<file path="src/rtl/spi_cmd_ctrl.sv">
// spi_cmd_ctrl
// Turns the byte stream of each SPI slave-select frame into single-cycle
// register-file strobes. The first byte of a frame is a command
// (bit7 = 1 write / 0 read, bits6:0 = start address). Every following byte
// produces one write or read access.
//
// Optional feature macro: SPI_CMD_AUTO_INC_EN
//   defined   - the address advances after every data byte (bursts).
//   undefined - one access per frame; later bytes are drained.
//
// Ports
//   i_sys_clk     system clock, rising edge
//   i_sys_rst     synchronous active-high reset
//   i_spi_ss      slave select (synchronised), 0 = frame active
//   i_byte        received byte
//   i_byte_valid  one-cycle strobe qualifying i_byte
//   o_reg_addr    register address of the current access
//   o_reg_wdata   write data
//   o_reg_we      one-cycle write strobe
//   o_reg_re      one-cycle read strobe
//   o_busy        high while a frame is being tracked
//   o_byte_count  data bytes accepted in the current/last frame (saturating)
//   o_frame_err   one-cycle pulse when a frame ends without data
module spi_cmd_ctrl (
   input  logic       i_sys_clk,
   input  logic       i_sys_rst,
   input  logic       i_spi_ss,
   input  logic [7:0] i_byte,
   input  logic       i_byte_valid,
   output logic [6:0] o_reg_addr,
   output logic [7:0] o_reg_wdata,
   output logic       o_reg_we,
   output logic       o_reg_re,
   output logic       o_busy,
   output logic [7:0] o_byte_count,
   output logic       o_frame_err
);

   typedef enum logic [2:0] {
      ST_SYNC  = 3'd0,
      ST_IDLE  = 3'd1,
      ST_CMD   = 3'd2,
      ST_DATA  = 3'd3,
      ST_DRAIN = 3'd4
   } state_t;

   state_t     state_q, state_d;
   logic [6:0] reg_addr_q, reg_addr_d;
   logic [7:0] reg_wdata_q, reg_wdata_d;
   logic       reg_we_q, reg_we_d;
   logic       reg_re_q, reg_re_d;
   logic [7:0] byte_count_q, byte_count_d;
   logic       frame_err_q, frame_err_d;
   logic       rw_q, rw_d;

   function automatic logic [7:0] sat_inc(input logic [7:0] v);
      return (v == 8'hFF) ? v : v + 8'd1;
   endfunction

   // State register
   always_ff @(posedge i_sys_clk) begin
      if (i_sys_rst) begin
         state_q <= ST_SYNC;
      end else begin
         state_q <= state_d;
      end
   end

   // Next-state logic. A byte arriving together with ss high is processed
   // first; the frame still closes on the same edge.
   always_comb begin
      state_d = state_q;
      case (state_q)
         ST_SYNC:  if (i_spi_ss) state_d = ST_IDLE;
         ST_IDLE:  if (!i_spi_ss) state_d = ST_CMD;
         ST_CMD: begin
            if (i_spi_ss)          state_d = ST_IDLE;
            else if (i_byte_valid) state_d = ST_DATA;
         end
         ST_DATA: begin
            if (i_spi_ss) begin
               state_d = ST_IDLE;
            end else if (i_byte_valid) begin
`ifdef SPI_CMD_AUTO_INC_EN
               state_d = ST_DATA;
`else
               state_d = ST_DRAIN;
`endif
            end
         end
         ST_DRAIN: if (i_spi_ss) state_d = ST_IDLE;
         default:  state_d = ST_SYNC;
      endcase
   end

   // Output / datapath next values
   always_comb begin
      reg_addr_d   = reg_addr_q;
      reg_wdata_d  = reg_wdata_q;
      reg_we_d     = 1'b0;
      reg_re_d     = 1'b0;
      byte_count_d = byte_count_q;
      frame_err_d  = 1'b0;
      rw_d         = rw_q;
      o_busy       = (state_q == ST_CMD) || (state_q == ST_DATA) ||
                     (state_q == ST_DRAIN);

`ifdef SPI_CMD_AUTO_INC_EN
      // Advance one cycle after the strobe so the address stays stable
      // while the access is presented; 7-bit wrap is intentional.
      if (reg_we_q || reg_re_q) reg_addr_d = reg_addr_q + 7'd1;
`endif

      case (state_q)
         ST_IDLE: begin
            if (!i_spi_ss) byte_count_d = 8'd0;
         end
         ST_CMD: begin
            if (i_byte_valid) begin
               rw_d       = i_byte[7];
               reg_addr_d = i_byte[6:0];
            end
            // Leaving CMD always means the frame carried no data byte.
            if (i_spi_ss) frame_err_d = 1'b1;
         end
         ST_DATA: begin
            if (i_byte_valid) begin
               if (rw_q) begin
                  reg_we_d    = 1'b1;
                  reg_wdata_d = i_byte;
               end else begin
                  reg_re_d = 1'b1;
               end
               byte_count_d = sat_inc(byte_count_q);
            end
            if (i_spi_ss && (byte_count_d == 8'd0)) frame_err_d = 1'b1;
         end
         default: ;
      endcase
   end

   // Registered outputs
   always_ff @(posedge i_sys_clk) begin
      if (i_sys_rst) begin
         reg_addr_q   <= 7'd0;
         reg_wdata_q  <= 8'd0;
         reg_we_q     <= 1'b0;
         reg_re_q     <= 1'b0;
         byte_count_q <= 8'd0;
         frame_err_q  <= 1'b0;
         rw_q         <= 1'b0;
      end else begin
         reg_addr_q   <= reg_addr_d;
         reg_wdata_q  <= reg_wdata_d;
         reg_we_q     <= reg_we_d;
         reg_re_q     <= reg_re_d;
         byte_count_q <= byte_count_d;
         frame_err_q  <= frame_err_d;
         rw_q         <= rw_d;
      end
   end

   assign o_reg_addr   = reg_addr_q;
   assign o_reg_wdata  = reg_wdata_q;
   assign o_reg_we     = reg_we_q;
   assign o_reg_re     = reg_re_q;
   assign o_byte_count = byte_count_q;
   assign o_frame_err  = frame_err_q;

endmodule

</file>
<file path="config.mk">
export PLATFORM = asap7
export DESIGN_NAME = spi_cmd_ctrl
export DESIGN_NICKNAME = d
export VERILOG_FILES = /design/src/rtl/spi_cmd_ctrl.sv
export SDC_FILE = /design/constraint.sdc
export NUM_CORES = 1
export LEC_CHECK = 0
export BUFFER_PORTS_ARGS = -buffer_cell BUFx2_ASAP7_75t_R
export CAP_MARGIN = 15
export CORE_AREA = 2.5 2.5 9.3 9.5
export CORNER = TC
export DETAILED_ROUTE_END_ITERATION = 8
export DIE_AREA = 0 0 11.8 12
export PLACE_DENSITY = 0.71
export SETUP_SLACK_MARGIN = 10.0
export SYNTH_ARGS = -nofsm -noshare
export SYNTH_HDL_FRONTEND = slang
export SYNTH_SLANG_ARGS = --single-unit
</file>
<file path="constraint.sdc">
# times in ps, capacitances in fF
create_clock -name i_sys_clk -period 285 [get_ports i_sys_clk]
set_input_delay 71.25 -clock i_sys_clk [delete_from_list [all_inputs] [get_ports i_sys_clk]]
set_output_delay 71.25 -clock i_sys_clk [all_outputs]
set_load 10 [all_outputs]
</file>
==> impl_metrics.tcl, run 1 <==
set metrics [dict create \
    crit_chain "NAND2x1 -> NOR2x1 -> AO21x1 -> BUFx6f" \
    synth_compound_area_share_pct 25.4 \
    grt_usage_pct 4.37 \
    viasPerCell 6.12 \
    hold_end "o_reg_wdata[6]" \
    path_clk_slew_ps 29 \
    hold_start "i_byte[6]" \
    numPortBuffers 38 \
    end_kind "output port" \
    fin_crit_ps 279 \
    coreArea_um2 45.6 \
    synth_top_cell_area_share_pct 39.3 \
    yosysSeqAreaShare_pct 39.3 \
    area_delta_synth_final_pct 23.1 \
    finalCritPeriodShare_pct 97.9 \
    hold_depth 2 \
    fillers 255 \
    status "completed" \
    ant_nets 0 \
    num_vias 1727 \
    arrival_ps 208 \
    synthCells 181 \
    drcViolationCount 0 \
    cp.required_ps 214 \
    synth_comb_area_leader "compound AO/OA/AOI/OAI gates" \
    synth_xor_area_share_pct 0.721 \
    start_util_pct 48.8 \
    grt.overflow.total 0 \
    firstDrtPassIters 2 \
    regArea_um2 8.76 \
    yosys-top-cells-area "DFFHQNx1, OA211x2, AO21x1" \
    synth_cell_types 29 \
    gp_congestion 0.504 \
    dpl_worst_slack_ps 32.8 \
    dieArea_um2 142 \
    dp_hpwl_um 380 \
    synth_adder_area_share_pct 0 \
    postLayoutCoreUtil_pct 60.1 \
    slew_violations 0 \
    p_int_mw 0.162 \
    syn_nets 193 \
    critPathMaxFanout 3 \
    start_kind "register" \
    reg2reg_slack_ps 18 \
    grt_pass1_vias 1705 \
    hold_viol_final 0 \
    worst_r2r_endpoint "o_reg_wdata[0]" \
    rsz0062_at_grt "true" \
    final-setup-viol-count 0 \
    switching_share_pct 26.7 \
    power_frac_seq_pct 57.3 \
    grt_first_pass_wirelength_um 807 \
    drt-m2-wl_um 165 \
    slew_headroom_pct 78.7 \
    reg2regPathDepth 7 \
    m3_length_um 246 \
    insertedDiodeCount 0 \
    cts_tree "done" \
    clock_skew_ps 3.97 \
    cellPowerDensity_nw_per_um2 8100 \
    max-vdd-ir-drop_uv 1870 \
    p_switching_mw 0.0592 \
    numCtsBuffers 5 \
    multiInputGateArea_um2 10.5 \
    drt_iter0_drc 50 \
    fin_hold_ws_ps 50.7 \
    syn_area_per_cell_um2 0.123 \
    synthesis.area_um2 22.2 \
    wl_m4_um 57 \
    max_freq_mhz 3580 \
    hp-class "primary input to register" \
    synth-simple-area-share_pct 21.0 \
    rr_startpoint "state_q[1]" \
    cts_num_sinks 30 \
    worst_pin_slew_ps 68.2 \
    synth_seq_cells 30 \
    maxCapViolations 0 \
    comb_power_share_pct 12.2 \
    io_pins 39 \
    finalPower_mw 0.222 \
    yosysWarnings 1 \
    drive_gt1_share_pct 40.5 \
    setup_ws_ps 6.04 \
    avgRoutedWirePerCell_um 1.76 \
    clkLatencyLatePin_ps 50 \
    die_y_um 12 \
    rows 25 \
    h-tree-depth 2 \
    worst-setup-path-type "register to output port" \
    yosysTopAreaCell "DFFHQNx1" \
    slowest_delay_ps 66 \
    grt_max_degree 20 \
    fin_nets 244 \
    wirelength_um 496 \
    fp.dieW_um 11.8 \
    p_clk_share_pct 30.5 \
    p_leak_nw 27.6 \
    clockBufferDepth 2 \
    cts_root_buffer "BUFx2" \
    slowest_stage "DFFHQNx1" \
]
-- stage by stage --
stage | instance area, um2 | setup TNS (ps) | std cells
floorplan | 22.2 | 0 | 181
global placement | 26.3 | 0 | 271
detailed placement | 26.3 | 0 | 271
CTS | 27.3 | 0 | 282
global route | 27.4 | -4.90 | 282
finish | 27.4 | 0 | 282
-- cells by family (layout without fill, tap and decap cells) --
group           count (synthesis)  in the layout
compound gates                 51             51
simple gates                   51             51
buf+inv                        48             99
flops                          30             30
xor+xnor                        1              1
-- repair_timing --
item                       4_1_cts  5_1_grt
hold buffers                     0        0
setup endpoints to repair        2        3
pin swaps                        1        1
setup buffers                    4        0
resized for setup                5        2
-- sequential cells by signal, indices dropped and copies added, names as in the netlist --
signal	cells
o_byte_count	8
o_frame_err	1
o_reg_addr	7
o_reg_re	1
o_reg_wdata	8
o_reg_we	1
rw_q	1
state_q	3
-- critical path: cells and delay by family (launching register included) --
family | cells | cell delay, ps
flops | 1 | 66
simple gates | 2 | 39
compound gates | 1 | 28
buf+inv | 1 | 24
-- Yosys cell counts, drive strengths merged --
library cell / n
AOI211: 1
OAI22: 1
OR2: 1
AO221: 2
OR4: 3
AND3: 5
AND4: 4
AND5: 1
AO32: 2
INV: 35
OR3: 10
NAND2: 16
BUF: 13
NOR2: 6
NOR3: 1
OAI21: 2
DFFHQN: 30
AND2: 4
AOI21: 3
OA21: 3
XNOR2: 1
AO21: 17
AO22: 1
AOI221: 1
OA211: 18
-- metal layers --
layer  up-vias  track usage [%]  part of all wire (%)
M7           -                0                     0
M6           0                0                     0
M5           2             1.65                   5.4
M4          33             2.50                    11
M3         112             8.86                    50
M2         870             8.25                    33
M1         710                -                     -
-- layout by cell type (no fill, tap or decap), types with 2 or more instances in the layout --
cell type / n
BUFx2: 40
INVx1: 33
DFFHQNx1: 29
BUFx3: 21
OA211x2: 18
AO21x1: 17
NAND2x1: 16
OR3x1: 10
NOR2x1: 6
AND3x1: 5
AND4x1: 4
AND2x2: 4
AOI21x1: 3
OR4x1: 3
OA21x2: 3
INVx3: 2
OAI21x1: 2
AO221x1: 2
AO32x1: 2
-- power groups by stage --
stage / sequential [mW] / clock [mW] / combinational, mW
2_1_floorplan: 0.133 / 0 / 0.0185
3_3_place_gp: 0.133 / 0 / 0.0244
3_5_place_dp: 0.133 / 0 / 0.0247
4_1_cts: 0.127 / 0.0685 / 0.0271
5_1_grt: 0.127 / 0.0725 / 0.0283
6_report: 0.127 / 0.0676 / 0.0270
-- worst max path at each step --
stage,slack (ps),start,depth (start not counted),end
floorplan,14,o_byte_count[0],5,o_frame_err
global placement,34,i_sys_rst,6,o_frame_err
detailed placement,33,state_q[1],5,o_frame_err
CTS,3,state_q[1],4,o_busy
global route,-5,state_q[1],4,o_busy
finish,6,state_q[1],4,o_busy
-- final cells by class --
type,count,area share (%)
clock inverters,1,0.266
clock buffers,6,1.76
inverters,35,5.75
well taps,50,5.33
multi-input cells,103,38.3
repair buffers,57,16.6
flip-flops and latches,30,32.0
Note: power is estimated with default switching activity, not from simulation.
==> run 2, diff against run 1 <==
==> constraint.sdc (replaced) <==
# times in ps, capacitances in fF
create_clock -name i_sys_clk -period 285 [get_ports i_sys_clk]
set_input_delay 28.5 -clock i_sys_clk [delete_from_list [all_inputs] [get_ports i_sys_clk]]
set_output_delay 28.5 -clock i_sys_clk [all_outputs]
set_load 10 [all_outputs]
==> run 2 against run 1 <==
  * Clock-buffer cell count increased by 2
  * Total power increased by 22%
  * Cell count decreased by 1.8%
  * Register-to-register slack improved by 15 ps
  * First-iteration DRC count increased by 30%
  * Die area unchanged
  * Via count decreased by 0.69%
  * Sequential power about the same
  * Critical endpoint unchanged
  * Largest cell class unchanged
==> impl_metrics.tcl, run 2 (synthesized netlist as in run 1, its figures left out) <==
set metrics [dict create \
    status "completed" \
    drcViolationCount 0 \
    avgRoutedWirePerCell_um 1.79 \
    num_vias 1715 \
    worst_pin_slew_ps 71.4 \
    crit_cells 5 \
    rr_startpoint "o_byte_count[7]" \
    hold_depth 2 \
    worst_r2r_endpoint "o_byte_count[3]" \
    slowest_stage "DFFHQNx1" \
    hold_buffers 0 \
    drt_iter0_drc 65 \
    grt_max_degree 20 \
    grt_pass1_vias 1680 \
    insertedDiodeCount 0 \
    finalCritPeriodShare_pct 92.3 \
    dieArea_um2 142 \
    firstDrtPassIters 3 \
    fp.dieW_um 11.8 \
    hp-class "primary input to register" \
    slew_headroom_pct 77.7 \
    grt_first_pass_wirelength_um 804 \
    cellPowerDensity_nw_per_um2 9890 \
    coreArea_um2 45.6 \
    rsz0062_at_grt "false" \
    fillers 256 \
    fin_hold_ws_ps 2.87 \
    startpoint "state_q[0]" \
    cp_top_family "flip-flops" \
    cts_tree "done" \
    crit_buf_inv 2 \
    dp_hpwl_um 387 \
    fin_crit_ps 263 \
    slew_violations 0 \
    h-tree-depth 2 \
    max_freq_mhz 3800 \
    hold_viol_final 0 \
    worst-setup-path-type "register to output port" \
    layout_commonest_cell "BUFx2" \
    grt.overflow.total 0 \
    die_y_um 12 \
    start_kind "register" \
    rows 25 \
    start_util_pct 48.8 \
    numPortBuffers 38 \
    viasPerCell 6.19 \
    io_pins 39 \
    clkLatencyLatePin_ps 52 \
    final_cell_mix "BUFx2, INVx1, DFFHQNx1" \
    cp-endpoint "o_busy" \
    postLayoutCoreUtil_pct 60.0 \
    max-vdd-ir-drop_uv 3700 \
    end_kind "output port" \
    setup_tns_ps 0 \
    cts_num_sinks 30 \
    clockBufferDepth 2 \
    numCtsBuffers 5 \
    clock_skew_ps 5.59 \
    drive_gt1_share_pct 38.3 \
    critPathMaxFanout 11 \
    final-setup-viol-count 0 \
    wirelength_um 497 \
    cts_root_buffer "BUFx2" \
    area_delta_synth_final_pct 23.0 \
    slowest_delay_ps 63 \
    reg2regPathDepth 5 \
    p_leak_nw 27.4 \
    arrival_ps 235 \
    maxCapViolations 0 \
    path_clk_slew_ps 31 \
    crit_chain "BUFx6f -> NAND2x1 -> NOR2x1 -> AO21x1 -> BUFx3" \
    reg2reg_slack_ps 33 \
    ant_nets 0 \
    fin_nets 238 \
    gp_congestion 0.503 \
    grt_usage_pct 4.42 \
    cp.required_ps 257 \
]
-- run 2: area by class of cell --
| type | instances | area (um2) | share of cell area [%] |
|---|---|---|---|
| Inverter | 35 | 1.56 | 5.70 |
| Multi-Input combinational cell | 103 | 10.5 | 38.3 |
| Clock buffer | 8 | 1.12 | 4.10 |
| Sequential cell | 30 | 8.75 | 32.0 |
| Timing Repair Buffer | 51 | 3.98 | 14.6 |
| Tap cell | 50 | 1.46 | 5.33 |
-- run 2: stage by stage --
stage,power [mW],instance area (um2),cells,setup WS (ps)
floorplan,0.151,22.2,181,14.4
global placement,0.157,26.1,268,41.4
detailed placement,0.157,26.1,268,38.2
CTS,0.272,27.3,277,11.2
global route,0.277,27.4,277,11.8
finish,0.271,27.4,277,21.8
-- run 2: worst reg2reg max path, delay by kind of cell (launching register included) --
kind	cells	stage delay, ps
and+or+nand+nor	3	115
DFF	1	71
AOI/OAI and AO/OA	2	53
-- run 2: layer usage --
layer / wire [um] / up-vias / GRT usage, % / share of wire, %
M2: 171 / 883 / 8.46 / 34
M4: 50 / 32 / 2.48 / 10
M6: 0 / 0 / 0 / 0
M7: 0 / - / 0 / 0
M5: 28 / 0 / 1.74 / 5.6
M3: 247 / 101 / 8.86 / 50
M1: - / 699 / - / -
-- run 2: what timing repair did --
action,CTS,global route
setup endpoints to repair,1,1
setup buffers,1,0
resized for setup,0,3
-- run 2: power breakdown --
group	internal [mW]	switching, mW	total [mW]
logic	0.00958	0.0159	0.0255
clock network	0.0735	0.0446	0.118
registers	0.126	0.00109	0.127
-- run 2: worst min path at each step --
stage	startpoint	end	slack [ps]
after floorplan	i_spi_ss	state_q[1]	44
after global placement	i_sys_rst	o_byte_count[2]	62
after detailed placement	rw_q	o_reg_re	62
after CTS	i_sys_rst	state_q[0]	0.8
after global routing	i_sys_rst	state_q[0]	0.2
final	i_sys_rst	state_q[0]	3
